<file path="config.mk">
export PLATFORM = asap7
export DESIGN_NAME = flag_cond_reader
export DESIGN_NICKNAME = d
export VERILOG_FILES = /design/src/rtl/flag_cond_reader.sv
export SDC_FILE = /design/constraint.sdc
export NUM_CORES = 1
export LEC_CHECK = 0
export BUFFER_PORTS_ARGS = -buffer_cell BUFx2_ASAP7_75t_R
export CAP_MARGIN = 15
export CORE_MARGIN = 1
export CORE_UTILIZATION = 25
export CORNER = WC
export CTS_CLUSTER_SIZE = 20
export DETAILED_ROUTE_END_ITERATION = 8
export PLACE_DENSITY_LB_ADDON = 0.25
export SETUP_SLACK_MARGIN = 20.0
export SYNTH_ARGS = -nofsm -noshare
export SYNTH_HDL_FRONTEND = slang
export SYNTH_SLANG_ARGS = --single-unit
</file>
<file path="constraint.sdc">
# times in ps, capacitances in fF
create_clock -name clock -period 460 [get_ports clock]
set_input_delay 92 -clock clock [delete_from_list [all_inputs] [get_ports clock]]
set_output_delay 92 -clock clock [all_outputs]
set_load 0.5 [all_outputs]
</file>
<file path="src/rtl/flag_cond_reader.sv">
// -----------------------------------------------------------------------------
// flag_cond_reader
//
// Read side of the ZCSO flag register. Accepts one branch request at a time,
// reads the flags through the flag register's registered read port, evaluates
// the condition code, and returns taken/not-taken together with the target.
// A saturating counter tracks how many taken results were handed over.
//
// Build option: FLAG_BYPASS_EN
//   defined   - a flag write that coincides with the CAPTURE cycle is merged
//               into the sampled flags (no stall).
//   undefined - such a sample is discarded and the flags are read again.
//
// Ports
//   clock          system clock, rising edge
//   reset          asynchronous, active-low reset
//   req_valid/req_ready/req_cond/req_target   branch request handshake
//   flag_rd_en     read strobe to the flag register
//   flag_rd_data   {O,S,C,Z}, valid the cycle after flag_rd_en
//   flag_wr_en/flag_wr_mask/flag_wr_data      ALU flag write in progress
//   res_valid/res_ready/res_taken/res_target  result handshake
//   cnt_clear      synchronous clear of taken_count (wins over increment)
//   taken_count    saturating count of accepted taken results
// -----------------------------------------------------------------------------
module flag_cond_reader #(
    parameter int ADDR_W = 16,
    parameter int CNT_W  = 16
) (
    input  logic              clock,
    input  logic              reset,
    input  logic              req_valid,
    output logic              req_ready,
    input  logic [3:0]        req_cond,
    input  logic [ADDR_W-1:0] req_target,
    output logic              flag_rd_en,
    input  logic [3:0]        flag_rd_data,
    input  logic              flag_wr_en,
    input  logic [3:0]        flag_wr_mask,
    input  logic [3:0]        flag_wr_data,
    output logic              res_valid,
    input  logic              res_ready,
    output logic              res_taken,
    output logic [ADDR_W-1:0] res_target,
    input  logic              cnt_clear,
    output logic [CNT_W-1:0]  taken_count
);

    typedef enum logic [1:0] {
        IDLE    = 2'd0,
        READ    = 2'd1,
        CAPTURE = 2'd2,
        RESP    = 2'd3
    } state_t;

    state_t             state_reg, state_next;
    logic               req_ready_reg;
    logic               flag_rd_en_reg;
    logic               res_valid_reg;
    logic               res_taken_reg;
    logic [3:0]         cond_reg;
    logic [3:0]         flags_reg;
    logic [ADDR_W-1:0]  target_reg;
    logic [CNT_W-1:0]   count_reg;
    logic [3:0]         eff_flags;
    logic               cond_true;

    // Codes come in complementary pairs (1/2, 3/4, ... 9/A, B/C, D/E, F/0):
    // the odd code is the true sense, the following even code its inverse.
    // Code 0 ("always") is the inverse of F ("never") through 4-bit wrap.
    function automatic logic eval_cond(input logic [3:0] cond, input logic [3:0] flags);
        logic       z, c, s, o;
        logic       base;
        logic [3:0] pair;
        {o, s, c, z} = flags;
        pair = cond[0] ? cond : cond - 4'd1;
        case (pair)
            4'h1:    base = z;
            4'h3:    base = c;
            4'h5:    base = s;
            4'h7:    base = o;
            4'h9:    base = (s == o);
            4'hB:    base = !z && (s == o);
            4'hD:    base = c && !z;
            default: base = 1'b0;       // 4'hF, never
        endcase
        return cond[0] ? base : !base;
    endfunction

`ifdef FLAG_BYPASS_EN
    // Forward an in-flight write over the registered read data.
    assign eff_flags = flag_wr_en ? ((flag_rd_data & ~flag_wr_mask) | (flag_wr_data & flag_wr_mask))
                                  : flag_rd_data;
`else
    assign eff_flags = flag_rd_data;
    // The write payload only matters for forwarding; keep it formally consumed.
    logic unused_wr;
    assign unused_wr = ^{flag_wr_mask, flag_wr_data};
`endif

    assign cond_true = eval_cond(cond_reg, eff_flags);

    always_comb begin
        state_next = state_reg;
        case (state_reg)
            IDLE:    if (req_valid && req_ready_reg) state_next = READ;
            READ:    state_next = CAPTURE;
`ifdef FLAG_BYPASS_EN
            CAPTURE: state_next = RESP;
`else
            // A concurrent write makes the sample stale: read again.
            CAPTURE: state_next = flag_wr_en ? READ : RESP;
`endif
            RESP:    if (res_ready) state_next = IDLE;
            default: state_next = IDLE;
        endcase
    end

    // Handshake/strobe outputs are registered copies of the next state so that
    // they are glitch-free and forced low while reset is asserted.
    always_ff @(posedge clock or negedge reset) begin
        if (!reset) begin
            state_reg      <= IDLE;
            req_ready_reg  <= 1'b0;
            flag_rd_en_reg <= 1'b0;
            res_valid_reg  <= 1'b0;
            res_taken_reg  <= 1'b0;
            cond_reg       <= '0;
            flags_reg      <= '0;
            target_reg     <= '0;
        end else begin
            state_reg      <= state_next;
            req_ready_reg  <= (state_next == IDLE);
            flag_rd_en_reg <= (state_next == READ);
            res_valid_reg  <= (state_next == RESP);
            if (state_reg == IDLE && req_valid && req_ready_reg) begin
                cond_reg   <= req_cond;
                target_reg <= req_target;
            end
            if (state_reg == CAPTURE && state_next == RESP) begin
                flags_reg     <= eff_flags;
                res_taken_reg <= cond_true;
            end
        end
    end

    always_ff @(posedge clock or negedge reset) begin
        if (!reset) begin
            count_reg <= '0;
        end else if (cnt_clear) begin
            count_reg <= '0;
        end else if (res_valid_reg && res_ready && res_taken_reg && (count_reg != '1)) begin
            count_reg <= count_reg + 1'b1;
        end
    end

    // Latched flags are kept for debug visibility only.
    logic unused_flags;
    assign unused_flags = ^flags_reg;

    assign req_ready   = req_ready_reg;
    assign flag_rd_en  = flag_rd_en_reg;
    assign res_valid   = res_valid_reg;
    assign res_taken   = res_taken_reg;
    assign res_target  = target_reg;
    assign taken_count = count_reg;

endmodule

</file>
# [After elaboration in Yosys (flattened, before gate mapping)]
# Index checks and enable logic that the tools add are counted.
# Widths: inputs -> output; s select.
[totals] ff_bits=42 output_inout_bits=36 in_bits=38 word_cells=47
[classes] n_addsub=2 n_reduce_logical=14 muxes=9 eq_ne=14
[op_table] operator="$mux 16" n=2
[op_table] operator="$add 16x1->16 const B" n=1
[op_table] operator="$ne 16x16->1 const B" n=1
[op_table] operator="$eq 4x4->1 const B" n=3
[op_table] operator="$logic_and 1x1->1" n=9
[op_table] operator="$eq 4x3->1 const B" n=2
[op_table] operator="$pmux 2 s4" n=1
[op_table] operator="$pmux 1 s7" n=1
[op_table] operator="$eq 2x2->1 const B" n=3
[op_table] operator="$mux 2" n=3
[op_table] operator="$eq 2x1->1 const B" n=2
[op_table] operator="$eq 4x1->1 const B" n=1
[op_table] operator="$eq 4x2->1 const B" n=1
[op_table] operator="$logic_not 2->1" n=2
[op_table] operator="$mux 4" n=1
[op_table] operator="$sub 4x1->4 const B" n=1
[op_table] operator="$logic_not 1->1" n=2
[op_table] operator="$reduce_bool 2->1" n=1
[op_table] operator="$eq 1x1->1" n=1
[op_table] operator="$mux 1" n=1

# [Logic depth before layout (Yosys ltp)]
# Gate-level depths: netlist of run 1.
[logic_depth] word_depth=6 mapped_depth=7 ltp_nobuf=6

# [Least setup slack after synthesis of run 1]
# No wires, ideal clock.
[synth_timing] path_type="reg-to-reg" from="register count_reg[11], in the netlist taken_count[11]" to="register count_reg[9], in the netlist taken_count[9]" setup_time_ps=35.0 setup_slack_ps=-5.8 stages_incl_launch_ff=8 path_buffers=1 required_ps=425.0 synth_period_minus_slack_ps=465.8 arrival_time_ps=430.8 path_cell_list="DFFASRHQNx1 -> OR4x1 -> OR5x1 -> OA21x2 -> BUFx6f -> NAND2x2 -> OR5x2 -> AND3x2"
[synth_between] elab_chain_len=3
[synth_rtl] element="from (decl)" line="63" rtl="logic [CNT_W-1:0] count_reg;"
[synth_rtl] element="from (signal assigned)" line="152" rtl="count_reg <= count_reg + 1'b1;"
[synth_rtl] element="$ne 16x16->1" line="151" rtl="end else if (res_valid_reg && res_ready && res_taken_reg && (count_reg != '1)) begin"
[synth_rtl] element="$logic_and 1x1->1" line="151"
[synth_rtl] element="$reduce_bool 2->1 (no line)"
# No other way between the ends.
# A chain may end at the register's enable or synchronous reset.

# [Worst setup path after layout of run 1]
[layout_timing] from="register count_reg[9], in the netlist taken_count[9]" to="register count_reg[3], in the netlist taken_count[3]"
# The elaborated chain is that of the path after synthesis.

==> results of run 1 <==
-- final cells by class --
| type | count | area, um^2 | share of cell area, % |
|---|---|---|---|
| sequential | 42 | 15.9 | 37.4 |
| multi-input combinational | 127 | 13.3 | 31.4 |
| timing repair buffer | 86 | 6.36 | 14.9 |
| tap | 82 | 2.39 | 5.62 |
| inverter | 46 | 2.01 | 4.73 |
| tie | 42 | 1.84 | 4.32 |
| clock buffer | 6 | 0.685 | 1.61 |
-- path summary, 6_finish.rpt --
check | start | endpoint | depth (start not counted)
worst max-delay path | taken_count[9] | taken_count[3] | 6
worst min-delay path | flag_wr_en | res_valid | 2
worst max register to register | taken_count[9] | taken_count[3] | 6
worst min register to register | taken_count[15] | taken_count[15] | 1
max in group asynchronous | reset | res_target[1] | 2
min in group asynchronous | reset | taken_count[4] | 1
-- per-layer routing --
layer,global-route usage [%],up-vias,wire [um]
M1,-,914,-
M2,9.95,1239,257
M3,8.76,110,293
M4,2.82,28,73
M5,1.18,0,19
M6,0,0,0
M7,0,-,0
-- stage by stage --
stage               setup slack, ps  cell area, um^2  hold slack (ps)  instances
floorplan                     -1.46             33.8             63.8        266
global placement               19.6             41.3             89.6        418
detailed placement             19.2             41.3             91.8        418
CTS                            20.2             42.2             29.8        426
global route                   7.12             42.5             30.0        431
finish                         24.7             42.5             30.5        431
-- kinds of logic after synthesis --
logic type                count (synthesis)
DFF                                      42
xor gates and xnor gates                 12
AOI/OAI and AO/OA                        37
and+or+nand+nor                          78
other                                     1
buffers and inverters                    55
-- cells in the mapped netlist, types with 2 or more instances --
cell / instances / area [um^2]
AND3x1: 17 / 1.49
XNOR2x1: 4 / 0.700
OR5x1: 2 / 0.233
INVx1: 46 / 2.01
XOR2x2: 2 / 0.321
NAND2x1: 7 / 0.612
NOR2x1: 7 / 0.612
XNOR2x2: 6 / 0.962
OA21x2: 4 / 0.408
AOI21x1: 3 / 0.350
OR4x1: 6 / 0.612
AND4x1: 2 / 0.204
AOI211x1: 3 / 0.525
DFFASRHQNx1: 42 / 15.9
OR3x1: 5 / 0.437
AND2x2: 23 / 2.01
BUFx2: 8 / 0.583
OR2x2: 3 / 0.262
AND3x2: 2 / 0.204
AO21x1: 24 / 2.10
-- report_power, final --
group	total, uW	switching, uW	internal (uW)	leakage, uW
Combinational	135	62.1	72.1	0.343
Clock	46.1	24.9	21.1	0.0116
Sequential	117	12.9	104	0.0885
-- repair_timing --
action                                  CTS  global route
setup buffers                             2             5
endpoints found under the setup margin    2             7
pin swaps                                 3             3
resized for setup                         1             2
==> flow_summary_export.csv, run 1 <==
group,metric,value,unit
routing,wire_per_inst,1.49,um
setup_path,cp_top_family,"simple AND/OR/NAND/NOR gates",
grt,grtUsageTotal,4.60,%
setup_path,crit_buf_inv,0,
min_path,hp-class,"in2reg",
synthesis,synthXorXnorAreaFrac,6.19,%
routing,avgViaCountPerCell,5.32,
floorplan,die_y,13.3,um
synthesis,async_flop_share,100,%
sta,slew_headroom,50.9,%
layout,layout_common_cells,"BUFx2 (82), INVx1 (46), DFFASRHQNx1 (42), TIEHIx1 (42), AO21x1 (24)",
setup_path,critPathSlowestCell,"DFFASRHQNx1",
power,fin_total_pwr,297,uW
floorplan,coreArea,125,um^2
place,place.gp.congestion,0.494,
sta,worstMarginPinSlew,157,ps
sta,fin_skew,5.19,ps
routing,drc_errors,0,
synthesis,synth_compound_area_share,12.3,%
routing,via_count,2291,
setup_path,path_class,"reg2reg",
cts,numClockSinks,42,
cts,clk_pin_slew_worst_paths,35,ps
setup_path,path_cells,"OR3x1 > OR5x1 > OA211x2 > NAND2x1 > XNOR2x2 > NOR2x1",
synthesis,synth_comb_area_leader,"simple AND/OR/NAND/NOR gates",
sta,min_period,435,ps
routing,antenna_left,0,
power,powerDensity,6990,nW/um^2
sta,hold_viol,0,
cts,cts_made_buffers,5,
cts,insertion_delay,80,ps
layout,fillers,645,
power,ir_drop,1810,uV
synthesis,avgSynthCellArea,0.142,um^2
routing,first_pass_iters,3,
synthesis,yosys_warnings,1,
routing,drt-initial-drc-count,18,
synthesis,netlist_area,32.0,um^2
setup_path,cp-start-kind,"register",
sta,tns,0,ps
cts,hold_buffers,0,
synthesis,syn-instance-count,225,
layout,utilization,34.1,%
place,hpwlAfterDp,514,um
layout,final_nets,388,
grt,grt_pass1_vias,2302,
grt,overflow,0,
synthesis,seq_area_frac_synth,49.7,%
flow_run,drv_cap,0,
floorplan,die_area,177,um^2
setup_path,rrSetupSlack,25,ps
floorplan,rows,41,
synthesis,synthSimpleGateAreaFrac,23.1,%
outcome,status,"completed",
floorplan,io_pins,74,
synthesis,synthDistinctLibCells,29,
sta,fmax,2300,MHz
setup_path,critPathMaxStageDelay,106,ps
cts,clock_path_buffers,2,
setup_path,crit_arrival,487,ps
synthesis,ys_ff_latch,42,
power,p_leak,0.443,uW
routing,routed_wl,644,um
layout,antennaDiodeCount,0,
place,io_buffers,65,
setup_path,cp.required,512,ps
sta,rsz0062_at_grt,"yes",
grt,grt_max_degree,24,
cts,cts_tree,"done",
synthesis,synth-main-ff-cell,"DFFASRHQNx1",
synthesis,synthAdderAreaFrac,0,%
setup_path,cp-end-kind,"register",
floorplan,die_x,13.3,um
layout,layout_commonest_cell,"BUFx2",
layout,drive_gt1_share,39.5,%
sta,setup_viol,0,
layout,area_growth,32.8,%
grt,grt_pass1_wl,1.07,mm
cts,root_buffer,"BUFx4",
setup_path,worstPathMaxFanout,4,
floorplan,start_util,25.6,%
sta,drv_slew,0,
cts,htree_num_levels,2,
sta,fin_crit_sh,94.6,%
(Power assumes the default switching activity.)
==> inputs of run 2 (changes only) <==
--- a/config.mk
+++ b/config.mk
@@ -8,7 +8,7 @@
 export BUFFER_PORTS_ARGS = -buffer_cell BUFx2_ASAP7_75t_R
 export CAP_MARGIN = 15
 export CORE_MARGIN = 1
-export CORE_UTILIZATION = 25
+export CORE_UTILIZATION = 48
 export CORNER = WC
 export CTS_CLUSTER_SIZE = 20
 export DETAILED_ROUTE_END_ITERATION = 8
==> flow_summary_export.csv, run 2 (synthesis results as in run 1) <==
group,metric,value,unit
min_path,hp-class,"in2reg",
routing,drt-initial-drc-count,25,
sta,fin_crit_sh,96.1,%
layout,final_area,42.0,um^2
routing,wirelength_m2,218,um
layout,final_nets,388,
cts,clock_path_buffers,2,
routing,antenna_left,0,
routing,wire_per_inst,1.47,um
sta,fin_skew,7.70,ps
power,p_leak,0.443,uW
cts,insertion_delay,80,ps
grt,overflow,0,
grt,grtUsageTotal,7.51,%
sta,drv_slew,0,
layout,drive_gt1_share,39.6,%
layout,layoutNonFillerInstCount,409,
layout,layout_common_cells,"BUFx2 (87), INVx1 (46), DFFASRHQNx1 (42), TIEHIx1 (42), AO21x1 (24)",
power,powerDensity,7270,nW/um^2
grt,use_m2,15.7,%
sta,min_period,442,ps
sta,worstMarginPinSlew,193,ps
routing,m3_length,283,um
cts,cts_tree,"done",
floorplan,die_area,103,um^2
floorplan,io_pins,74,
grt,grt_pass1_wl,991,um
grt,grt_max_degree,25,
sta,hold_viol,0,
power,switchingPower,102,uW
grt,m3_usage,14.4,%
cts,root_buffer,"BUFx2",
layout,layout_commonest_cell,"BUFx2",
layout,antennaDiodeCount,0,
routing,drc_errors,0,
power,ir_drop,1820,uV
place,hpwlAfterDp,478,um
cts,cts_made_buffers,5,
setup_path,cp.required,513,ps
floorplan,coreArea,63.4,um^2
cts,htree_num_levels,2,
sta,fmax,2260,MHz
cts,hold_buffers,0,
sta,rsz0062_at_grt,"yes",
routing,first_pass_iters,2,
setup_path,worstPathMaxFanout,5,
power,intPower,203,uW
floorplan,die_y,10.2,um
grt,use_m4,3.59,%
routing,m4_length,62,um
power,fin_total_pwr,305,uW
power,combPwrFrac,45.1,%
place,place.gp.congestion,0.556,
power,seqPwrFrac,37.9,%
floorplan,rows,29,
routing,routed_wl,602,um
layout,utilization,66.2,%
sta,slew_headroom,39.6,%
place,placed_cells,394,
grt,gr-max-usage-layer,"M2",
flow_run,drv_cap,0,
grt,grt_pass1_vias,2341,
sta,setup_viol,0,
outcome,status,"completed",
cts,clk_pin_slew_worst_paths,56,ps
setup_path,crit_arrival,495,ps
power,p_clk_share,17.1,%
layout,area_growth,31.1,%
routing,via_count,2329,
power,swShare,33.4,%
cts,numClockSinks,42,
setup_path,cp-start-kind,"register",
routing,avgViaCountPerCell,5.69,
place,io_buffers,65,
setup_path,path_class,"reg2reg",
floorplan,start_util,50.5,%
setup_path,cp-end-kind,"register",
place,place_area,40.6,um^2
floorplan,die_x,10.2,um
## run 2: per-stage QoR
stage / TNS [ps] / hold slack [ps] / setup WS [ps]
floorplan: -1.46 / 63.8 / -1.46
global placement: 0 / 89.0 / 23.0
detailed placement: 0 / 89.9 / 19.8
CTS: 0 / 21.2 / 18.0
global route: 0 / 14.9 / 9.25
finish: 0 / 23.3 / 18.1
## run 2: metal layers
metal	vias to the layer above	part of all wire, %
M7	-	0
M3	126	47
M6	0	0
M5	0	6.1
M2	1246	36
M4	39	10
M1	918	-
## run 2: final cells by class
| cell class | count | area [um^2] |
|---|---|---|
| tie cells | 42 | 1.84 |
| flip-flops and latches | 42 | 15.9 |
| fillers | 368 | 21.4 |
| multi-input cells | 127 | 13.3 |
| repair buffers | 86 | 6.33 |
| clock buffers | 8 | 0.889 |
| inverters | 46 | 2.01 |
| well taps | 58 | 1.69 |
## run 2: path summary, 6_finish.rpt
kind,slack [ps],to,cells after the start,from
max,18,taken_count[9],6,taken_count[13]
min,23,res_valid,2,flag_wr_en
max reg2reg,18,taken_count[9],6,taken_count[13]
min reg2reg,88,taken_count[15],1,taken_count[15]
max in group asynchronous,293,taken_count[0],2,reset
min in group asynchronous,27,res_target[12],1,reset
## run 2: power by group through the flow
stage	clock [uW]	combinational (uW)	sequential [uW]
6_report	52.2	138	116
5_1_grt	55.6	146	117
4_1_cts	52.8	136	117
3_5_place_dp	0	133	119
3_3_place_gp	0	131	119
2_1_floorplan	0	100	117
## run 2: worst max-delay path, stage by stage (launching register included)
cell and delay [ps]:
DFFASRHQNx1 104, OR4x1 69, OR5x1 78, OA21x2 53, NAND2x2 29, OR5x2 40, AND3x2 41
## run 2: repair_timing
action	CTS	global route
resized for setup	1	1
pin swaps	5	4
setup buffers	4	3
setup endpoints to repair	4	8
==> inputs of run 3 (changes only) <==
--- a/config.mk
+++ b/config.mk
@@ -7,6 +7,7 @@
 export LEC_CHECK = 0
 export BUFFER_PORTS_ARGS = -buffer_cell BUFx2_ASAP7_75t_R
 export CAP_MARGIN = 15
+export CORE_ASPECT_RATIO = 1.25
 export CORE_MARGIN = 1
 export CORE_UTILIZATION = 48
 export CORNER = WC
==> flow_summary_export.csv, run 3 (synthesis results as in run 1) <==
group,metric,value,unit
setup_path,timing.rr.end,"taken_count[3]",
setup_path,r2r-start,"taken_count[13]",
routing,wire_per_inst,1.50,um
sta,slew_headroom,47.3,%
routing,via_count,2344,
sta,hold_viol,0,
setup_path,critPathSlowestCell,"DFFASRHQNx1",
sta,min_period,451,ps
routing,drt-initial-drc-count,22,
setup_path,rr_worst_depth,6,
sta,drv_slew,0,
place,io_buffers,65,
setup_path,rrSetupSlack,9,ps
power,powerDensity,7010,nW/um^2
sta,fin_skew,9.97,ps
setup_path,crit_start,"taken_count[13]",
cts,clk_pin_slew_worst_paths,63,ps
cts,root_buffer,"BUFx2",
place,place_area,40.8,um^2
outcome,status,"completed",
sta,setup_viol,0,
setup_path,cp-end-kind,"register",
layout,antennaDiodeCount,0,
setup_path,cp-start-kind,"register",
cts,cts_tree,"done",
routing,drc_errors,0,
min_path,hp-class,"in2reg",
routing,first_pass_iters,3,
layout,utilization,65.5,%
floorplan,start_util,49.7,%
floorplan,rows,33,
setup_path,path_class,"reg2reg",
layout,area_growth,31.8,%
floorplan,io_pins,74,
sta,fmax,2220,MHz
power,p_leak,0.445,uW
setup_path,worstPathMaxFanout,4,
routing,avgViaCountPerCell,5.59,
layout,ff_latch_area,15.9,um^2
layout,layout_common_cells,"BUFx2 (87), INVx1 (45), DFFASRHQNx1 (42), TIEHIx1 (42), AO21x1 (24)",
setup_path,critPathMaxStageDelay,107,ps
flow_run,drv_cap,0,
layout,final_area,42.2,um^2
floorplan,die_y,11.1,um
routing,m4_length,61,um
floorplan,die_area,104,um^2
grt,overflow,0,
grt,grtUsageTotal,7.40,%
routing,routed_wl,627,um
cts,htree_num_levels,2,
layout,multi_input_area,13.3,um^2
grt,grt_pass1_wl,981,um
min_path,min_path_cells,2,
sta,fin_crit_sh,98.0,%
place,hpwlAfterDp,485,um
layout,fillers,358,
grt,grt_pass1_vias,2338,
cts,numClockSinks,42,
layout,final_nets,390,
setup_path,cp.required,513,ps
place,place.gp.congestion,0.556,
routing,m3_length,326,um
cts,insertion_delay,82,ps
min_path,hold_end,"res_valid",
min_path,hp-start,"flag_wr_en",
sta,worstMarginPinSlew,169,ps
power,ir_drop,1730,uV
grt,grt_max_degree,26,
cts,clock_path_buffers,2,
cts,cts_made_buffers,5,
setup_path,crit_arrival,504,ps
routing,antenna_left,0,
sta,rsz0062_at_grt,"yes",
floorplan,die_x,9.31,um
layout,layout_commonest_cell,"BUFx2",
layout,drive_gt1_share,40.2,%
routing,wirelength_m2,207,um
setup_path,path_cells,"OR4x1 > OR5x1 > OA211x2 > NAND2x1 > XNOR2x2 > NOR2x1",
floorplan,coreArea,64.5,um^2
run 3: cell types whose count changed in the layout (fill, tap and decap cells not counted):
cell / change
BUFx6f: +1
INVx1: -1
BUFx8: -3
INVx4: +1
INVx2: +1
BUFx3: +2
INVx3: +1
run 3: per-stage QoR:
| step | total power (uW) | TNS (ps) | setup WS, ps | hold WS (ps) | instances |
|---|---|---|---|---|---|
| after global placement | 250 | 0 | 23.0 | 89.0 | 402 |
| final | 296 | 0 | 9.11 | 19.7 | 419 |
| after global routing | 308 | -0.659 | -0.659 | 14.2 | 419 |
| after CTS | 291 | 0 | 13.1 | 20.1 | 411 |
| after floorplan | 217 | -1.46 | -1.46 | 63.8 | 266 |
| after detailed placement | 252 | 0 | 21.4 | 89.2 | 402 |
run 3: worst max path at each step:
stage	slack (ps)	endpoint	cells past startpoint
6_report	9	taken_count[3]	6
5_1_grt	-0.7	taken_count[3]	6
4_1_cts	13	taken_count[3]	6
3_5_place_dp	21	res_taken	6
3_3_place_gp	23	taken_count[0]	6
2_1_floorplan	-1	taken_count[9]	7
run 3: critical path: cells and delay by family (launching register included):
family / cells / cell delay, ps
AO/OA/AOI/OAI: 1 / 62
flip-flops: 1 / 107
XOR/XNOR: 1 / 60
AND/OR/NAND/NOR: 4 / 191
run 3: cell type report:
type                    instances  area share [%]
flip-flops and latches         42            37.7
multi-input cells             127            31.6
repair buffers                 88            15.6
inverters                      46            4.80
well taps                      66            4.56
tie cells                      42            4.35
clock buffers                   6            1.04
clock inverters                 2           0.380
run 3: power breakdown:
group	switching [uW]	internal (uW)	total [uW]
Combinational	63.8	75.5	140
Clock	27.7	12.1	39.8
Sequential	12.9	103	116
run 3: per-layer routing:
layer / up-vias / part of all wire, % / track usage (%)
M1: 920 / - / -
M2: 1252 / 33 / 13.7
M3: 134 / 52 / 15.9
M4: 38 / 9.7 / 3.62
M5: 0 / 5.3 / 2.91
M6: 0 / 0 / 0
M7: - / 0 / 0
run 3: timing repair:
item	in CTS	in global routing
setup buffers	1	8
gates resized for setup	0	5
hold buffers	0	0
pin swaps	1	4
setup endpoints to repair	4	7
